This run uses the ASAP7 PDK with modified .lib files. The gates' delay, capacitance and power values were changed, so the results differ from those of the original ASAP7. The other PDK files (.lef, .gds, wire RC) are unchanged.

--- src/rtl/rc4_stream_encrypt_if.sv ---
// Plaintext-in / ciphertext-out byte streams of the RC4 encryptor.
// master = upstream feeder / downstream sink, slave = the encryptor.
interface rc4_stream_encrypt_if;
  logic [7:0] pt_data;
  logic       pt_valid;
  logic       pt_ready;
  logic [7:0] ct_data;
  logic       ct_valid;
  logic       ct_ready;

  modport master (
    output pt_data, pt_valid, ct_ready,
    input  pt_ready, ct_data, ct_valid
  );

  modport slave (
    input  pt_data, pt_valid, ct_ready,
    output pt_ready, ct_data, ct_valid
  );
endinterface

--- src/rtl/rc4_stream_encrypt.sv ---
// Streaming RC4 encryptor: S-box fill + KSA on start, then one ciphertext
// byte per accepted plaintext byte. S lives in a 256x8 single-port RAM with
// a two-cycle read (registered address, registered q), so every read in the
// FSM is followed by one wait state before the data is consumed.
module rc4_stream_encrypt #(
  parameter int KEY_LENGTH  = 3,
  parameter int COUNT_WIDTH = 16
) (
  input  logic                   CLOCK_50,
  input  logic                   reset_n,
  input  logic                   start,
  input  logic [23:0]            secret_key,
  rc4_stream_encrypt_if.slave    bus,
  output logic                   init_done,
  output logic [COUNT_WIDTH-1:0] byte_count
);

  localparam int KIDX_W = (KEY_LENGTH > 1) ? $clog2(KEY_LENGTH) : 1;

  typedef enum logic [4:0] {
    IDLE,
    FILL,
    K_RI,    // KSA: issue read S[i]
    K_RI1,
    K_RI2,   // S[i] on q: update j, issue read S[j]
    K_RJ1,
    K_RJ2,   // S[j] on q: write S[i] = old S[j]
    K_WJ,    // write S[j] = old S[i], advance i
    WAIT_PT,
    P_RI,    // PRGA: i+1, issue read S[i]
    P_RI1,
    P_RI2,   // S[i] on q: update j, issue read S[j]
    P_RJ1,
    P_RJ2,   // S[j] on q: write S[i] = old S[j]
    P_WJ,    // write S[j] = old S[i]
    P_RK,    // issue read S[S[i]+S[j]]
    P_RK1,
    P_RK2,   // keystream byte on q
    OUT
  } state_t;

  // One S-memory access per cycle: a write when we=1, otherwise a read.
  typedef struct packed {
    logic       we;
    logic [7:0] addr;
    logic [7:0] wdata;
  } s_req_t;

  state_t state, state_nxt;

  logic [23:0]       key_r;
  logic [7:0]        key_bytes [KEY_LENGTH];
  logic [KIDX_W-1:0] kidx;
  logic [7:0]        i, j, si, sj;
  logic [7:0]        pt_r, ct_r;
  logic              pt_ready_r, ct_valid_r;

  s_req_t            mem_req;
  logic [7:0]        s_mem [256];
  logic [7:0]        addr_r;
  logic [7:0]        q;

  logic [7:0]        j_ksa, j_prga;
  logic              rekey;

  // Key byte n is taken MSB-first from the latched key.
  always_comb begin
    for (int n = 0; n < KEY_LENGTH; n++) key_bytes[n] = key_r[23-8*n -: 8];
  end

  assign j_ksa  = j + q + key_bytes[kidx];
  assign j_prga = j + q;

  // start is honoured only when idle or waiting for plaintext.
  assign rekey = start && ((state == IDLE) || (state == WAIT_PT));

  assign bus.pt_ready = pt_ready_r;
  assign bus.ct_valid = ct_valid_r;
  assign bus.ct_data  = ct_r;

  // S memory: write at the presented address, read through a registered
  // address and registered output (two-cycle read latency, no bypass).
  always_ff @(posedge CLOCK_50) begin
    if (mem_req.we) s_mem[mem_req.addr] <= mem_req.wdata;
    addr_r <= mem_req.addr;
    q      <= s_mem[addr_r];
  end

  // State register plus the registered stream handshake flags.
  always_ff @(posedge CLOCK_50) begin
    if (!reset_n) begin
      state      <= IDLE;
      pt_ready_r <= 1'b0;
      ct_valid_r <= 1'b0;
    end else begin
      state      <= state_nxt;
      pt_ready_r <= (state_nxt == WAIT_PT);
      ct_valid_r <= (state_nxt == OUT);
    end
  end

  // Next-state logic.
  always_comb begin
    state_nxt = state;
    case (state)
      IDLE:    if (start) state_nxt = FILL;
      FILL:    if (i == 8'hFF) state_nxt = K_RI;
      K_RI:    state_nxt = K_RI1;
      K_RI1:   state_nxt = K_RI2;
      K_RI2:   state_nxt = K_RJ1;
      K_RJ1:   state_nxt = K_RJ2;
      K_RJ2:   state_nxt = K_WJ;
      K_WJ:    state_nxt = (i == 8'hFF) ? WAIT_PT : K_RI;
      WAIT_PT: begin
        if (start)                        state_nxt = FILL;
        else if (bus.pt_valid && pt_ready_r) state_nxt = P_RI;
      end
      P_RI:    state_nxt = P_RI1;
      P_RI1:   state_nxt = P_RI2;
      P_RI2:   state_nxt = P_RJ1;
      P_RJ1:   state_nxt = P_RJ2;
      P_RJ2:   state_nxt = P_WJ;
      P_WJ:    state_nxt = P_RK;
      P_RK:    state_nxt = P_RK1;
      P_RK1:   state_nxt = P_RK2;
      P_RK2:   state_nxt = OUT;
      OUT:     if (bus.ct_ready && ct_valid_r) state_nxt = WAIT_PT;
      default: state_nxt = IDLE;
    endcase
  end

  // Memory request decode: which S location is read or written this cycle.
  always_comb begin
    mem_req = '0;
    case (state)
      FILL:  begin mem_req.we = 1'b1; mem_req.addr = i; mem_req.wdata = i; end
      K_RI:  mem_req.addr = i;
      K_RI2: mem_req.addr = j_ksa;
      K_RJ2: begin mem_req.we = 1'b1; mem_req.addr = i; mem_req.wdata = q;  end
      K_WJ:  begin mem_req.we = 1'b1; mem_req.addr = j; mem_req.wdata = si; end
      P_RI:  mem_req.addr = i + 8'd1;
      P_RI2: mem_req.addr = j_prga;
      P_RJ2: begin mem_req.we = 1'b1; mem_req.addr = i; mem_req.wdata = q;  end
      P_WJ:  begin mem_req.we = 1'b1; mem_req.addr = j; mem_req.wdata = si; end
      // Post-swap S[i]+S[j] equals pre-swap sj+si, so no re-read is needed.
      P_RK:  mem_req.addr = si + sj;
      default: mem_req = '0;
    endcase
  end

  // Datapath: indices, swap operands, key/plaintext latches, outputs.
  always_ff @(posedge CLOCK_50) begin
    if (!reset_n) begin
      key_r      <= '0;
      kidx       <= '0;
      i          <= '0;
      j          <= '0;
      si         <= '0;
      sj         <= '0;
      pt_r       <= '0;
      ct_r       <= '0;
      init_done  <= 1'b0;
      byte_count <= '0;
    end else if (rekey) begin
      key_r      <= secret_key;
      kidx       <= '0;
      i          <= '0;
      j          <= '0;
      init_done  <= 1'b0;
      byte_count <= '0;
    end else begin
      case (state)
        FILL: begin
          i    <= i + 8'd1;
          j    <= '0;
          kidx <= '0;
        end
        K_RI2: begin
          si <= q;
          j  <= j_ksa;
        end
        K_WJ: begin
          i    <= i + 8'd1;
          kidx <= (kidx == KIDX_W'(KEY_LENGTH-1)) ? '0 : kidx + 1'b1;
          if (i == 8'hFF) begin
            j         <= '0;
            init_done <= 1'b1;
          end
        end
        WAIT_PT: if (bus.pt_valid && pt_ready_r) pt_r <= bus.pt_data;
        P_RI:  i  <= i + 8'd1;
        P_RI2: begin
          si <= q;
          j  <= j_prga;
        end
        P_RJ2: sj   <= q;
        P_RK2: ct_r <= pt_r ^ q;
        OUT:   if (bus.ct_ready && ct_valid_r) byte_count <= byte_count + 1'b1;
        default: ;
      endcase
    end
  end

endmodule

--- src/flat_wrapper.sv ---
// flat-port wrapper written by rule: the top's interface ports become plain ports
module rc4_stream_encrypt_flat 
#(
  parameter int KEY_LENGTH  = 3,
  parameter int COUNT_WIDTH = 16
)
  (CLOCK_50, reset_n, start, secret_key, init_done, byte_count, bus_pt_data, bus_pt_valid, bus_ct_ready, bus_pt_ready, bus_ct_data, bus_ct_valid);
  rc4_stream_encrypt_if bus_i ();
  input  logic CLOCK_50;
  input  logic reset_n;
  input  logic start;
  input  logic [23:0] secret_key;
  output logic init_done;
  output logic [COUNT_WIDTH-1:0] byte_count;
  input wire logic [$bits(bus_i.pt_data)-1:0] bus_pt_data;
  input wire logic [$bits(bus_i.pt_valid)-1:0] bus_pt_valid;
  input wire logic [$bits(bus_i.ct_ready)-1:0] bus_ct_ready;
  output wire logic [$bits(bus_i.pt_ready)-1:0] bus_pt_ready;
  output wire logic [$bits(bus_i.ct_data)-1:0] bus_ct_data;
  output wire logic [$bits(bus_i.ct_valid)-1:0] bus_ct_valid;
  assign bus_i.pt_data = bus_pt_data;
  assign bus_i.pt_valid = bus_pt_valid;
  assign bus_i.ct_ready = bus_ct_ready;
  assign bus_pt_ready = bus_i.pt_ready;
  assign bus_ct_data = bus_i.ct_data;
  assign bus_ct_valid = bus_i.ct_valid;
  rc4_stream_encrypt #(.KEY_LENGTH(KEY_LENGTH), .COUNT_WIDTH(COUNT_WIDTH)) u_core (.CLOCK_50(CLOCK_50), .reset_n(reset_n), .start(start), .secret_key(secret_key), .bus(bus_i), .init_done(init_done), .byte_count(byte_count));
endmodule
--- config.mk ---
export PLATFORM = asap7
export DESIGN_NAME = rc4_stream_encrypt_flat
export DESIGN_NICKNAME = d
export VERILOG_FILES = /design/src/rtl/rc4_stream_encrypt_if.sv /design/src/rtl/rc4_stream_encrypt.sv /design/src/flat_wrapper.sv
export SDC_FILE = /design/constraint.sdc
export NUM_CORES = 2
export LEC_CHECK = 0
export ABC_CLOCK_PERIOD_IN_PS = 417
export BUFFER_PORTS_ARGS = -buffer_cell BUFx2_ASAP7_75t_R
export CAP_MARGIN = 10
export CORE_UTILIZATION = 50
export CORNER = TC
export CTS_BUF_LIST = BUFx4_ASAP7_75t_R
export DETAILED_ROUTE_END_ITERATION = 7
export GPL_ROUTABILITY_DRIVEN = 0
export MAX_ROUTING_LAYER = M5
export PLACE_DENSITY = 0.7
export SYNTH_ARGS = -nofsm -noshare
export SYNTH_HDL_FRONTEND = slang
export SYNTH_SLANG_ARGS = --single-unit
export TC_NLDM_LIB_FILES = /design/modified/asap7sc7p5t_AO_RVT_TT_nldm_211120.lib /design/modified/asap7sc7p5t_INVBUF_RVT_TT_nldm_220122.lib /design/modified/asap7sc7p5t_OA_RVT_TT_nldm_211120.lib /design/modified/asap7sc7p5t_SIMPLE_RVT_TT_nldm_211120.lib /design/modified/asap7sc7p5t_SEQ_RVT_TT_nldm_220123.lib
--- constraint.sdc ---
# times in ps, capacitances in fF
create_clock -name CLOCK_50 -period 417 [get_ports CLOCK_50]
set_clock_uncertainty 10 [all_clocks]
set_input_delay 83.4 -clock CLOCK_50 [delete_from_list [all_inputs] [get_ports CLOCK_50]]
set_output_delay 83.4 -clock CLOCK_50 [all_outputs]
set_load 5 [all_outputs]
--- asap7_excerpts/config.mk ---
# Some lines of asap7/config.mk
# The design's config.mk overrides what is set with ?=.
export DONT_USE_CELLS          = *x1p*_ASAP7* *xp*_ASAP7*
export DONT_USE_CELLS          += SDF* ICG*
export IO_PLACER_H             ?= M4
export IO_PLACER_V             ?= M5
export PLACE_DENSITY ?= 0.60
export MIN_ROUTING_LAYER       ?= M2
export MIN_CLK_ROUTING_LAYER   ?= M4
export MAX_ROUTING_LAYER       ?= M7
--- asap7_excerpts/tech.lef ---
# Some lines of asap7/lef/asap7_tech_1x_201209.lef
LAYER M1
  TYPE ROUTING ;
  DIRECTION VERTICAL ;
  PITCH 0.036 ;
  WIDTH 0.018 ;
END M1
LAYER M2
  TYPE ROUTING ;
  DIRECTION HORIZONTAL ;
  WIDTH 0.018 ;
  PITCH 0.045 0.036 ;
END M2
LAYER M3
  TYPE ROUTING ;
  DIRECTION VERTICAL ;
  PITCH 0.036 ;
  WIDTH 0.018 ;
END M3
LAYER M4
  TYPE ROUTING ;
  DIRECTION HORIZONTAL ;
  PITCH 0.048 ;
  WIDTH 0.024 ;
END M4
LAYER M5
  TYPE ROUTING ;
  DIRECTION VERTICAL ;
  PITCH 0.048 ;
  WIDTH 0.024 ;
END M5
LAYER M6
  TYPE ROUTING ;
  DIRECTION HORIZONTAL ;
  PITCH 0.064 ;
  WIDTH 0.032 ;
END M6
LAYER M7
  TYPE ROUTING ;
  DIRECTION VERTICAL ;
  PITCH 0.064 ;
  WIDTH 0.032 ;
  TYPE ROUTING ;
  DIRECTION VERTICAL ;
END M7
# Some lines of asap7/lef/asap7sc7p5t_28_R_1x_220121a.lef
SITE asap7sc7p5t
  CLASS CORE ;
  SIZE 0.054 BY 0.270 ;
END asap7sc7p5t
--- asap7_excerpts/setRC.tcl ---
# Some lines of asap7/setRC.tcl
# kohm/um and fF/um, for estimates until the routed wires are extracted.
set_layer_rc -layer M2 -resistance 4.62311E-02 -capacitance 1.84542E-01
set_layer_rc -layer M3 -resistance 3.63251E-02 -capacitance 1.53955E-01
set_layer_rc -layer M4 -resistance 2.03083E-02 -capacitance 1.89434E-01
set_layer_rc -layer M5 -resistance 1.93005E-02 -capacitance 1.71593E-01
set_layer_rc -layer M6 -resistance 1.18619E-02 -capacitance 1.76146E-01
set_layer_rc -layer M7 -resistance 1.25311E-02 -capacitance 1.47030E-01
set_wire_rc -signal -resistance 3.23151E-02 -capacitance 1.73323E-01
set_wire_rc -clock -resistance 5.13971E-02 -capacitance 1.44549E-01
--- asap7_excerpts/modified/cells.lib ---
/* Modified .lib (not the original ASAP7 values) */
/* An excerpt, not the whole library; the values are the modified ones that the flow read. It holds,
   for a selection of cell families, the type with the most instances after synthesis. Some cells of
   the worst setup path after synthesis are included. Delay tables are given for some arcs of that
   path, cut to the rows and columns near its slews and loads. Where several tables fit an arc's
   edges, the slowest sets its delay; tables that set no delay on this path are left out. The other
   tables are samples, cut to their first index points. All files have the units and conditions of
   the first. Everything else is left out. */
/* /design/modified/asap7sc7p5t_AO_RVT_TT_nldm_211120.lib (modified) */
library (asap7sc7p5t_AO_RVT_TT_nldm_211120) {
  delay_model : table_lookup;
  capacitive_load_unit (1,ff);
  leakage_power_unit : "1pW";
  time_unit : "1ps";
  voltage_unit : "1V";
  nom_voltage : 0.7;
  lu_table_template (delay_template_7x7_x1) {
    variable_1 : input_net_transition;
    variable_2 : total_output_net_capacitance;
  }
  power_lut_template (power_template_7x7_x1) {
    variable_1 : input_transition_time;
    variable_2 : total_output_net_capacitance;
  }
  cell (AO31x2_ASAP7_75t_R) {
    area : 0.23328;
    pin (Y) {
      direction : output;
      function : "(A1 * A2 * A3) + (B)";
      max_capacitance : 92.16;
      timing () {
        related_pin : "A3";
        timing_sense : positive_unate;
        timing_type : combinational;
        cell_rise (delay_template_7x7_x1) {
          index_1 ("20, 40");
          index_2 ("1.44, 2.88");
          values ( \
            "14.6461, 16.878", \
            "16.3959, 18.6589" \
          );
        }
      }
    }
    pin (A1) {
      direction : input;
      capacitance : 1.20724;
      rise_capacitance : 1.19407;
      fall_capacitance : 1.20724;
    }
    pin (A2) {
      direction : input;
      capacitance : 1.12372;
      rise_capacitance : 1.12372;
      fall_capacitance : 1.1216;
    }
    pin (A3) {
      direction : input;
      capacitance : 1.11251;
      rise_capacitance : 1.11251;
      fall_capacitance : 1.10941;
    }
    pin (B) {
      direction : input;
      capacitance : 0.993835;
      rise_capacitance : 0.993835;
      fall_capacitance : 0.992495;
    }
  }
  cell (AOI21x1_ASAP7_75t_R) {
    area : 0.11664;
    leakage_power () {
      value : 168.855;
    }
    pin (Y) {
      direction : output;
      function : "(!A1 * !B) + (!A2 * !B)";
      max_capacitance : 23.04;
      internal_power () {
        related_pin : "B";
        when : "(!A1 * !A2)";
        rise_power (power_template_7x7_x1) {
          index_1 ("5, 10, 20");
          index_2 ("0.36, 0.72");
          values ( \
            "0.187706, 0.190627", \
            "0.183455, 0.187088", \
            "0.183261, 0.183216" \
          );
        }
      }
    }
    pin (A1) {
      direction : input;
      capacitance : 1.21265;
      rise_capacitance : 1.19772;
      fall_capacitance : 1.21265;
    }
    pin (A2) {
      direction : input;
      capacitance : 1.04999;
      rise_capacitance : 1.04999;
      fall_capacitance : 1.04909;
    }
    pin (B) {
      direction : input;
      capacitance : 1.23646;
      rise_capacitance : 1.23646;
      fall_capacitance : 1.23432;
    }
  }
}
/* /design/modified/asap7sc7p5t_INVBUF_RVT_TT_nldm_220122.lib (modified) */
library (asap7sc7p5t_INVBUF_RVT_TT_nldm_211120) {
  lu_table_template (delay_template_7x7_x1) {
    variable_1 : input_net_transition;
    variable_2 : total_output_net_capacitance;
  }
  cell (BUFx2_ASAP7_75t_R) {
    area : 0.0729;
    leakage_power () {
      value : 188.268;
    }
    pin (Y) {
      direction : output;
      function : "A";
      max_capacitance : 92.16;
      timing () {
        related_pin : "A";
        timing_sense : positive_unate;
        timing_type : combinational;
        cell_fall (delay_template_7x7_x1) {
          index_1 ("5, 10, 20, 40, 80");
          index_2 ("5.76, 11.52");
          values ( \
            "18.7463, 25.5211", \
            "19.9417, 26.7168", \
            "22.4108, 29.2573", \
            "27.094, 33.8964", \
            "33.6706, 40.5464" \
          );
        }
      }
    }
    pin (A) {
      direction : input;
      capacitance : 0.694563;
      rise_capacitance : 0.694563;
      fall_capacitance : 0.694499;
    }
  }
  cell (INVx1_ASAP7_75t_R) {
    area : 0.04374;
    leakage_power () {
      value : 62.9253;
    }
    pin (Y) {
      direction : output;
      function : "!A";
      max_capacitance : 46.08;
      timing () {
        related_pin : "A";
        timing_sense : negative_unate;
        timing_type : combinational;
        cell_fall (delay_template_7x7_x1) {
          index_1 ("10, 20, 40, 80");
          index_2 ("0.72, 1.44, 2.88, 5.76");
          values ( \
            "5.70763, 7.5181, 10.9792, 17.8704", \
            "7.47851, 9.89698, 13.6173, 20.4958", \
            "9.81906, 13.1887, 18.1916, 25.9363", \
            "12.8446, 17.5512, 24.5655, 34.8854" \
          );
        }
      }
    }
    pin (A) {
      direction : input;
      capacitance : 0.756312;
      rise_capacitance : 0.756312;
      fall_capacitance : 0.755969;
    }
  }
}
/* /design/modified/asap7sc7p5t_OA_RVT_TT_nldm_211120.lib (modified) */
library (asap7sc7p5t_OA_RVT_TT_nldm_211120) {
  lu_table_template (delay_template_7x7_x1) {
    variable_1 : input_net_transition;
    variable_2 : total_output_net_capacitance;
  }
  cell (OA211x2_ASAP7_75t_R) {
    area : 0.11664;
    leakage_power () {
      value : 337.49;
    }
    pin (Y) {
      direction : output;
      function : "(A1 * B * C) + (A2 * B * C)";
      max_capacitance : 92.16;
    }
    pin (A1) {
      direction : input;
      capacitance : 0.605234;
      rise_capacitance : 0.599073;
      fall_capacitance : 0.605234;
    }
    pin (A2) {
      direction : input;
      capacitance : 0.640966;
      rise_capacitance : 0.640647;
      fall_capacitance : 0.640966;
    }
    pin (B) {
      direction : input;
      capacitance : 0.488327;
      rise_capacitance : 0.488327;
      fall_capacitance : 0.480561;
    }
    pin (C) {
      direction : input;
      capacitance : 0.501523;
      rise_capacitance : 0.501523;
      fall_capacitance : 0.490861;
    }
  }
  cell (OA31x2_ASAP7_75t_R) {
    area : 0.2187;
    pin (Y) {
      direction : output;
      function : "(A1 * B1) + (A2 * B1) + (A3 * B1)";
      max_capacitance : 92.16;
      timing () {
        related_pin : "A3";
        timing_sense : positive_unate;
        timing_type : combinational;
        cell_fall (delay_template_7x7_x1) {
          index_1 ("10, 20, 40");
          index_2 ("2.88, 5.76, 11.52");
          values ( \
            "22.2093, 26.7471, 34.6634", \
            "24.4157, 28.9563, 36.8778", \
            "28.5076, 33.0893, 41.0504" \
          );
        }
      }
    }
    pin (A1) {
      direction : input;
      capacitance : 1.09338;
      rise_capacitance : 1.0733;
      fall_capacitance : 1.09338;
    }
    pin (A2) {
      direction : input;
      capacitance : 1.09903;
      rise_capacitance : 1.08097;
      fall_capacitance : 1.09903;
    }
    pin (A3) {
      direction : input;
      capacitance : 1.31891;
      rise_capacitance : 1.31891;
      fall_capacitance : 1.31709;
    }
    pin (B1) {
      direction : input;
      capacitance : 0.622232;
      rise_capacitance : 0.622232;
      fall_capacitance : 0.612621;
    }
  }
}
/* /design/modified/asap7sc7p5t_SIMPLE_RVT_TT_nldm_211120.lib (modified) */
library (asap7sc7p5t_SIMPLE_RVT_TT_nldm_211120) {
  lu_table_template (delay_template_7x7_x1) {
    variable_1 : input_net_transition;
    variable_2 : total_output_net_capacitance;
  }
  power_lut_template (power_template_7x7_x1) {
    variable_1 : input_transition_time;
    variable_2 : total_output_net_capacitance;
  }
  cell (AND2x2_ASAP7_75t_R) {
    area : 0.08748;
    pin (Y) {
      direction : output;
      function : "(A * B)";
      max_capacitance : 92.16;
      timing () {
        related_pin : "A";
        timing_sense : positive_unate;
        timing_type : combinational;
        cell_fall (delay_template_7x7_x1) {
          index_1 ("5, 10, 20, 40");
          index_2 ("1.44, 2.88, 5.76, 11.52");
          values ( \
            "10.7956, 12.4869, 15.3586, 20.5964", \
            "11.7315, 13.475, 16.3054, 21.6011", \
            "13.7266, 15.407, 18.2566, 23.5192", \
            "17.3125, 19.0413, 21.9189, 27.1921" \
          );
        }
      }
    }
    pin (A) {
      direction : input;
      capacitance : 0.671823;
      rise_capacitance : 0.671823;
      fall_capacitance : 0.653443;
    }
    pin (B) {
      direction : input;
      capacitance : 0.731588;
      rise_capacitance : 0.731175;
      fall_capacitance : 0.731588;
    }
  }
  cell (AND4x1_ASAP7_75t_R) {
    area : 0.10206;
    leakage_power () {
      value : 106.868;
    }
    pin (Y) {
      direction : output;
      function : "(A * B * C * D)";
      max_capacitance : 46.08;
      internal_power () {
        related_pin : "D";
        rise_power (power_template_7x7_x1) {
          index_1 ("5, 10, 20");
          index_2 ("0.72, 1.44, 2.88");
          values ( \
            "0.056425, 0.0584228, 0.0610331", \
            "0.0546423, 0.0565844, 0.059151", \
            "0.0522608, 0.054116, 0.0566032" \
          );
        }
      }
    }
    pin (A) {
      direction : input;
      capacitance : 0.826522;
      rise_capacitance : 0.824914;
      fall_capacitance : 0.826522;
    }
    pin (B) {
      direction : input;
      capacitance : 0.768004;
      rise_capacitance : 0.768004;
      fall_capacitance : 0.752225;
    }
    pin (C) {
      direction : input;
      capacitance : 0.763533;
      rise_capacitance : 0.763533;
      fall_capacitance : 0.745165;
    }
    pin (D) {
      direction : input;
      capacitance : 0.789213;
      rise_capacitance : 0.789213;
      fall_capacitance : 0.771175;
    }
  }
  cell (FAx1_ASAP7_75t_R) {
    area : 0.20412;
    leakage_power () {
      value : 305.552;
    }
    pin (CON) {
      direction : output;
      function : "(!A * !B) + (!A * !CI) + (!B * !CI)";
      max_capacitance : 46.08;
      timing () {
        related_pin : "A";
        timing_sense : negative_unate;
        timing_type : combinational;
        when : "(B * !CI)";
        cell_rise (delay_template_7x7_x1) {
          index_1 ("5, 10, 20");
          index_2 ("1.44, 2.88, 5.76");
          values ( \
            "14.3234, 20.7853, 33.6462", \
            "15.2769, 21.7309, 34.615", \
            "16.9235, 23.4032, 36.2996" \
          );
        }
      }
    }
    pin (SN) {
      direction : output;
      function : "(A * B * !CI) + (A * !B * CI) + (!A * B * CI) + (!A * !B * !CI)";
      max_capacitance : 46.08;
    }
    pin (A) {
      direction : input;
      capacitance : 2.11927;
      rise_capacitance : 2.11502;
      fall_capacitance : 2.11927;
    }
    pin (B) {
      direction : input;
      capacitance : 2.31618;
      rise_capacitance : 2.3152;
      fall_capacitance : 2.31618;
    }
    pin (CI) {
      direction : input;
      capacitance : 1.73357;
      rise_capacitance : 1.73107;
      fall_capacitance : 1.73357;
    }
  }
  cell (NAND2x1_ASAP7_75t_R) {
    area : 0.08748;
    leakage_power () {
      value : 176.085;
    }
    pin (Y) {
      direction : output;
      function : "(!A) + (!B)";
      max_capacitance : 46.08;
      timing () {
        related_pin : "A";
        timing_sense : negative_unate;
        timing_type : combinational;
        cell_fall (delay_template_7x7_x1) {
          index_1 ("10, 20, 40");
          index_2 ("0.72, 1.44");
          values ( \
            "8.90045, 11.05", \
            "10.7431, 13.2723", \
            "13.3546, 16.4722" \
          );
        }
      }
    }
    pin (A) {
      direction : input;
      capacitance : 1.13871;
      rise_capacitance : 1.13871;
      fall_capacitance : 1.09707;
    }
    pin (B) {
      direction : input;
      capacitance : 1.13888;
      rise_capacitance : 1.13717;
      fall_capacitance : 1.13888;
    }
  }
  cell (NOR2x1_ASAP7_75t_R) {
    area : 0.08748;
    leakage_power () {
      value : 174.794;
    }
    pin (Y) {
      direction : output;
      function : "(!A * !B)";
      max_capacitance : 46.08;
      timing () {
        related_pin : "A";
        timing_sense : negative_unate;
        timing_type : combinational;
        cell_fall (delay_template_7x7_x1) {
          index_1 ("40, 80");
          index_2 ("0.72, 1.44");
          values ( \
            "13.2197, 16.0526", \
            "17.8751, 21.4682" \
          );
        }
      }
    }
    pin (A) {
      direction : input;
      capacitance : 1.35184;
      rise_capacitance : 1.30105;
      fall_capacitance : 1.35184;
    }
    pin (B) {
      direction : input;
      capacitance : 1.37319;
      rise_capacitance : 1.37319;
      fall_capacitance : 1.36986;
    }
  }
  cell (OR3x1_ASAP7_75t_R) {
    area : 0.08748;
    leakage_power () {
      value : 135.338;
    }
    pin (Y) {
      direction : output;
      function : "(A) + (B) + (C)";
      max_capacitance : 46.08;
    }
    pin (A) {
      direction : input;
      capacitance : 0.67432;
      rise_capacitance : 0.67432;
      fall_capacitance : 0.67193;
    }
    pin (B) {
      direction : input;
      capacitance : 0.630491;
      rise_capacitance : 0.617587;
      fall_capacitance : 0.630491;
    }
    pin (C) {
      direction : input;
      capacitance : 0.630817;
      rise_capacitance : 0.616709;
      fall_capacitance : 0.630817;
    }
  }
  cell (OR4x1_ASAP7_75t_R) {
    area : 0.10206;
    pin (Y) {
      direction : output;
      function : "(A) + (B) + (C) + (D)";
      max_capacitance : 46.08;
      timing () {
        related_pin : "D";
        timing_sense : positive_unate;
        timing_type : combinational;
        cell_fall (delay_template_7x7_x1) {
          index_1 ("10, 20");
          index_2 ("0.72, 1.44");
          values ( \
            "23.7413, 26.298", \
            "24.9159, 27.4857" \
          );
        }
      }
    }
    pin (A) {
      direction : input;
      capacitance : 0.679639;
      rise_capacitance : 0.679639;
      fall_capacitance : 0.675448;
    }
    pin (B) {
      direction : input;
      capacitance : 0.629115;
      rise_capacitance : 0.616824;
      fall_capacitance : 0.629115;
    }
    pin (C) {
      direction : input;
      capacitance : 0.624466;
      rise_capacitance : 0.612213;
      fall_capacitance : 0.624466;
    }
    pin (D) {
      direction : input;
      capacitance : 0.646644;
      rise_capacitance : 0.632463;
      fall_capacitance : 0.646644;
    }
  }
  cell (XNOR2x2_ASAP7_75t_R) {
    area : 0.16038;
    leakage_power () {
      value : 274.383;
    }
    pin (Y) {
      direction : output;
      function : "(A * B) + (!A * !B)";
      max_capacitance : 92.16;
      timing () {
        related_pin : "A";
        timing_sense : positive_unate;
        timing_type : combinational;
        when : "B";
        cell_rise (delay_template_7x7_x1) {
          index_1 ("5, 10, 20");
          index_2 ("1.44, 2.88");
          values ( \
            "20.3331, 23.7646", \
            "21.4052, 24.8363", \
            "23.4927, 26.9123" \
          );
        }
      }
    }
    pin (A) {
      direction : input;
      capacitance : 1.31308;
      rise_capacitance : 1.30733;
      fall_capacitance : 1.31308;
    }
    pin (B) {
      direction : input;
      capacitance : 1.26947;
      rise_capacitance : 1.26947;
      fall_capacitance : 1.12829;
    }
  }
}
/* /design/modified/asap7sc7p5t_SEQ_RVT_TT_nldm_220123.lib (modified) */
library (asap7sc7p5t_SEQ_RVT_TT_nldm_220123) {
  lu_table_template (delay_template_7x7) {
    variable_1 : input_net_transition;
    variable_2 : total_output_net_capacitance;
  }
  power_lut_template (passive_power_template_7x1) {
    variable_1 : input_transition_time;
  }
  cell (DFFHQNx1_ASAP7_75t_R) {
    area : 0.2916;
    leakage_power () {
      value : 480.15;
    }
    pin (QN) {
      direction : output;
      function : "IQN";
      max_capacitance : 46.08;
      timing () {
        related_pin : "CLK";
        timing_sense : non_unate;
        timing_type : rising_edge;
        cell_rise (delay_template_7x7) {
          index_1 ("5, 10, 20");
          index_2 ("1.44, 2.88");
          values ( \
            "28.9848, 33.4291", \
            "29.9542, 34.3996", \
            "31.7797, 36.2245" \
          );
        }
      }
    }
    pin (CLK) {
      direction : input;
      capacitance : 0.631399;
      rise_capacitance : 0.631041;
      fall_capacitance : 0.631399;
      internal_power () {
        when : "(!D * !QN)";
        fall_power (passive_power_template_7x1) {
          index_1 ("5, 10");
          values ( \
            "0.470546, 0.467732" \
          );
        }
      }
    }
    pin (D) {
      direction : input;
      capacitance : 0.743233;
      rise_capacitance : 0.743233;
      fall_capacitance : 0.739089;
    }
    ff (IQN,IQNN) {
      clocked_on : "CLK";
      next_state : "!D";
    }
  }
}
# results with the modified .lib
# The excerpt's cells in the synthesized netlist
[synth_cells_by_type]
columns = ["cell_type", "n", "area_um2"]
rows = [
  ["DFFHQNx1", 2162, 630.439],
  ["AOI21x1", 2140, 249.610],
  ["AND4x1", 2029, 207.080],
  ["BUFx2", 1343, 97.905],
  ["AND2x2", 856, 74.883],
  ["OA211x2", 520, 60.653],
  ["NAND2x1", 414, 36.217],
  ["INVx1", 340, 14.872],
  ["OR3x1", 308, 26.944],
  ["OR4x1", 161, 16.432],
  ["OA31x2", 44, 9.623],
  ["NOR2x1", 22, 1.925],
  ["XNOR2x2", 18, 2.887],
  ["FAx1", 9, 1.837],
  ["AO31x2", 5, 1.166],
  ["other types (30)", 2217, 219.181],
  ["all cells", 12588, 1651.652],
]

# Worst setup path after synthesis, arc by arc
# Ideal clock, no wire load.
[synth_launch]
path_kind = "flip-flop to flip-flop"
launch_clock_arrival_ps = 0.0
[synth_path_arcs]
columns = ["cell_type", "arc", "edge_in_out", "input_slew_ps", "load_fF", "cell_delay_ps", "out_arrival_ps"]
rows = [
  ["DFFHQNx1", "CLK to QN", "rise to rise", 0.0, 1.57, 28.4, 28.4],
  ["BUFx3", "A to Y", "rise to rise", 14.5, 8.56, 20.3, 48.7],
  ["BUFx2", "A to Y", "rise to rise", 20.4, 7.71, 24.9, 73.6],
  ["NAND2x1", "A to Y", "rise to fall", 26.2, 0.48, 10.6, 84.3],
  ["OA211x2", "B to Y", "fall to fall", 9.8, 2.60, 31.2, 115.5],
  ["OR2x2", "A to Y", "fall to fall", 15.3, 1.25, 16.1, 131.6],
  ["AND2x2", "A to Y", "fall to fall", 6.7, 2.12, 11.9, 143.5],
  ["FAx1", "A to CON", "fall to rise", 6.6, 4.66, 29.0, 172.5],
  ["NOR2x1", "A to Y", "rise to fall", 56.2, 1.32, 17.7, 190.3],
  ["OA31x2", "A3 to Y", "fall to fall", 18.0, 4.19, 26.1, 216.3],
  ["FAx1", "A to CON", "fall to rise", 17.5, 1.45, 16.6, 232.9],
  ["INVx1", "A to Y", "rise to fall", 27.3, 2.80, 15.1, 247.9],
  ["NAND3x1", "A to Y", "fall to rise", 17.9, 2.16, 20.5, 268.4],
  ["AO31x2", "A3 to Y", "rise to rise", 34.3, 2.26, 17.2, 285.6],
  ["OAI21x1", "B to Y", "rise to fall", 10.2, 3.82, 14.7, 300.3],
  ["AND2x2", "A to Y", "fall to fall", 23.5, 5.18, 18.3, 318.6],
  ["INVx1", "A to Y", "fall to rise", 12.0, 8.21, 28.9, 347.6],
  ["NAND2x2", "B to Y", "rise to fall", 54.6, 6.75, 28.0, 375.5],
  ["BUFx2", "A to Y", "fall to fall", 34.4, 6.47, 26.6, 402.2],
  ["OR4x1", "D to Y", "fall to fall", 18.5, 0.69, 24.6, 426.8],
  ["BUFx2", "A to Y", "fall to fall", 8.8, 8.39, 22.8, 449.6],
  ["AOI21x1", "A2 to Y", "fall to rise", 22.6, 0.74, 9.0, 458.5],
]
[synth_capture]
arrival_time_ps = 458.5
t_required_ps = 396.0
slack_ps = -62.5

# results with the modified .lib
==> flow_summary.toml <==
[setup_path]
cp-start-kind = "flop"
end_kind = "flop"
r2r-start = "u_core.kidx[0]"
crit_buf_inv = 7
crit_top_cell = "BUFx12f"
cp_top_family = "buffers and inverters"
worstPathRequired_ps = 511
crit_slowest_cell = "DFFHQNx1"
path_class = "flop to flop"
cp.arrival_ps = 550
critPathMaxFanout = 36
max_stage_delay_ps = 39
startpoint = "u_core.kidx[0]"
crit_chain = "BUFx3, NAND2x1, OA211x2, AO21x2, FAx1, NAND2x1, OA31x2, FAx1, INVx1, MAJx2, MAJx2, XOR2x1, AOI211x1, BUFx6f, BUFx12f, BUFx12f, BUFx12f, BUFx10, AND4x1, AOI21x1"

[floorplan]
start_util = 0.5027
row_count = 212
die-area_um2 = 3537
ios = 64
core_um2 = 3286
fp.dieH_um = 59.47
die_x_um = 59.47

[timing]
finalCritPeriodShare = 1.094
fin_ws_ps = -39.41
setup_viol = 2051
worst_slew_pin_slew_ps = 301.7
maxSlewHeadroom = 0.05727
hold_violations = 0
finalCriticalPeriod_ps = 456.4
hold_slack_ps = 18.38
fmax_mhz = 2191
timing.final.max_slew_violations = 0
rsz0062_at_grt = "yes"

[power_and_ir_drop]
switching_share = 0.3465
ir_worst_vdd_mv = 2.832
powerDensity_nw_per_um2 = 6617
power_switching_uw = 4064
p_seq_frac = 0.447
p_int_uw = 7660
p_leak_uw = 3.200
p_clk_frac = 0.403
comb_power_share = 0.150
total_power_uw = 11730

[clock_tree]
numCtsBuffers = 354
htree_levels = 5
cts_tree = "built"
cts_buffer_depth = 4
clk-insertion-delay-late_ps = 116
path_clk_slew_ps = 15
cts-root-buf = "BUFx4"
clkSinkCount = 2162

[yosys]
syn_inst = 12590
synth-main-ff-cell = "DFFHQNx1"
synth_seq_cells = 2162
syn-num-nets = 12630
avgSynthCellArea_um2 = 0.1312
synthArstFlopShare = 0
syn-cell-area_um2 = 1652
synth_top_area_frac = 0.3817
ys_seq_area_frac = 0.3817
synth_cell_type_count = 45
yosysTopAreaCell = "DFFHQNx1"
yosys-top-cells-area = "DFFHQNx1 (38%), AOI21x1 (15%), AND4x1 (13%)"
ys_warn_count = 1

[worst_hold_path]
hold_path.class = "input pin to flop"
hold_start = "start"

[final_layout]
nNetsFinal = 12650
mostFrequentLayoutCells = "DFFHQNx1 (2,157), AOI21x1 (2,140), AND4x1 (2,010)"
num_antenna_cells = 0
top_register = "u_core.s_mem"
layout-drive-gt1-share = 0.2934
final_common_cell = "DFFHQNx1"
fin_area_um2 = 1772
area_growth_pct = 7.309
largest_register_ffs = 2048
fillers = 15420

[route]
wl_per_cell_um = 3.492
antenna_left = 0
dr.pass1.iters = 6
drc = 0
dr.first_iter.drc_count = 3384
routed_wl_um = 47160
vias_per_cell = 9.610
vias = 129800

[placement]
place_area_um2 = 1676
hpwl_um = 31270
portBuffers = 63

[global_routing]
grt_max_degree = 87
grt_pass1_vias = 113000
grt_overflow = 0
grt_use_total = 0.1987
grt_pass1_wl_um = 68600

[status]
violations = "setup timing"
status = "complete, but fails checks"

[job]
max-cap-violations = 0
power by group through the flow:
stage | clock (uW) | sequential [uW] | combinational, uW
4_1_cts | 4690 | 5240 | 1620
2_1_floorplan | 0 | 5360 | 1130
3_3_place_gp | 0 | 5390 | 1460
6_report | 4720 | 5240 | 1760
5_1_grt | 4930 | 5240 | 1800
3_5_place_dp | 0 | 5390 | 1460
cells by family after synthesis:
logic type	count (synthesis)	synth area share
AOI/OAI and AO/OA	4229	0.2845
xor gates and xnor gates	35	0.003443
adders and majority gates	17	0.001748
buffers and inverters	2076	0.09208
DFF	2162	0.3817
and+or+nand+nor	4069	0.2365
path summary, 6_finish.rpt:
check | end | slack, ps | cells after the start
worst max-delay path | u_core.s_mem[36][4] | -39 | 20
worst min-delay path | u_core.state[0] | 18 | 4
worst max register to register | u_core.s_mem[36][4] | -39 | 20
worst min register to register | u_core.s_mem[113][4] | 19 | 1
synthesized netlist by cell type (8+ instances only):
library cell and number:
OA31x2 44, AO211x2 10, AND3x1 62, AND5x1 65, AND4x1 2029, OAI21x1 69
AOI211x1 25, AND2x2 856, OA21x2 75, AO221x1 55, NAND2x1 414, OA211x2 520
NOR2x1 22, INVx1 340, OR4x1 161, OAI22x1 78, OA222x2 9, MAJx2 8
BUFx6f 57, AO21x1 1189, FAx1 9, XNOR2x2 18, XOR2x2 12, AOI21x1 2140
BUFx3 282, OR2x2 135, DFFHQNx1 2162, BUFx2 1343, OR5x1 8, BUFx4f 50
OR3x1 308
layer usage:
layer	GRT usage	routed length, um	part of all wire
M2	0.3702	16250	0.34
M3	0.3077	22630	0.48
M4	0.03940	6987	0.15
M5	0.02717	1294	0.027
M6	-	0	0
M7	-	0	0
worst register-to-register path: cells and delay by family (launching register included):
family                     cells  stage delay, ps
buffers and inverters          7             139
AOI/OAI and AO/OA              5              93
adders and majority gates      4              76
and+or+nand+nor                3              63
DFF                            1              39
xor gates and xnor gates       1              24
layout make-up:
class / instances / area [um^2] / share of cell area
Sequential cell: 2162 / 630.6 / 0.3558
Timing Repair Buffer: 1387 / 176.3 / 0.09949
Tap cell: 638 / 18.60 / 0.01050
Multi-Input combinational cell: 8350 / 870.3 / 0.4910
Clock inverter: 78 / 4.972 / 0.002805
Clock buffer: 547 / 55.83 / 0.03150
Timing Repair inverter: 1 / 0.08748 / 0.00004936
Inverter: 343 / 15.70 / 0.008860
stage by stage:
step | worst slack [ps] | instances | util | setup TNS (ps)
CTS | -23.14 | 13450 | 0.5361 | -30919
detailed placement | -28.19 | 12660 | 0.5101 | -35178
global placement | -32.06 | 12660 | 0.5101 | -43143
finish | -39.41 | 13510 | 0.5394 | -49268
global route | -42.20 | 13510 | 0.5394 | -67789
floorplan | -15.16 | 12590 | - | -23707
timing repair:
action                                  in CTS  in global routing
pin swaps                                  202                105
resized for setup                          243                105
endpoints found under the setup margin    2048               2050
setup buffers                               34                 42
endpoints found under the hold margin       38                  0
hold buffers                               100                  0
gates cloned                                35                 16
Note: power is estimated with default switching activity, not from simulation.
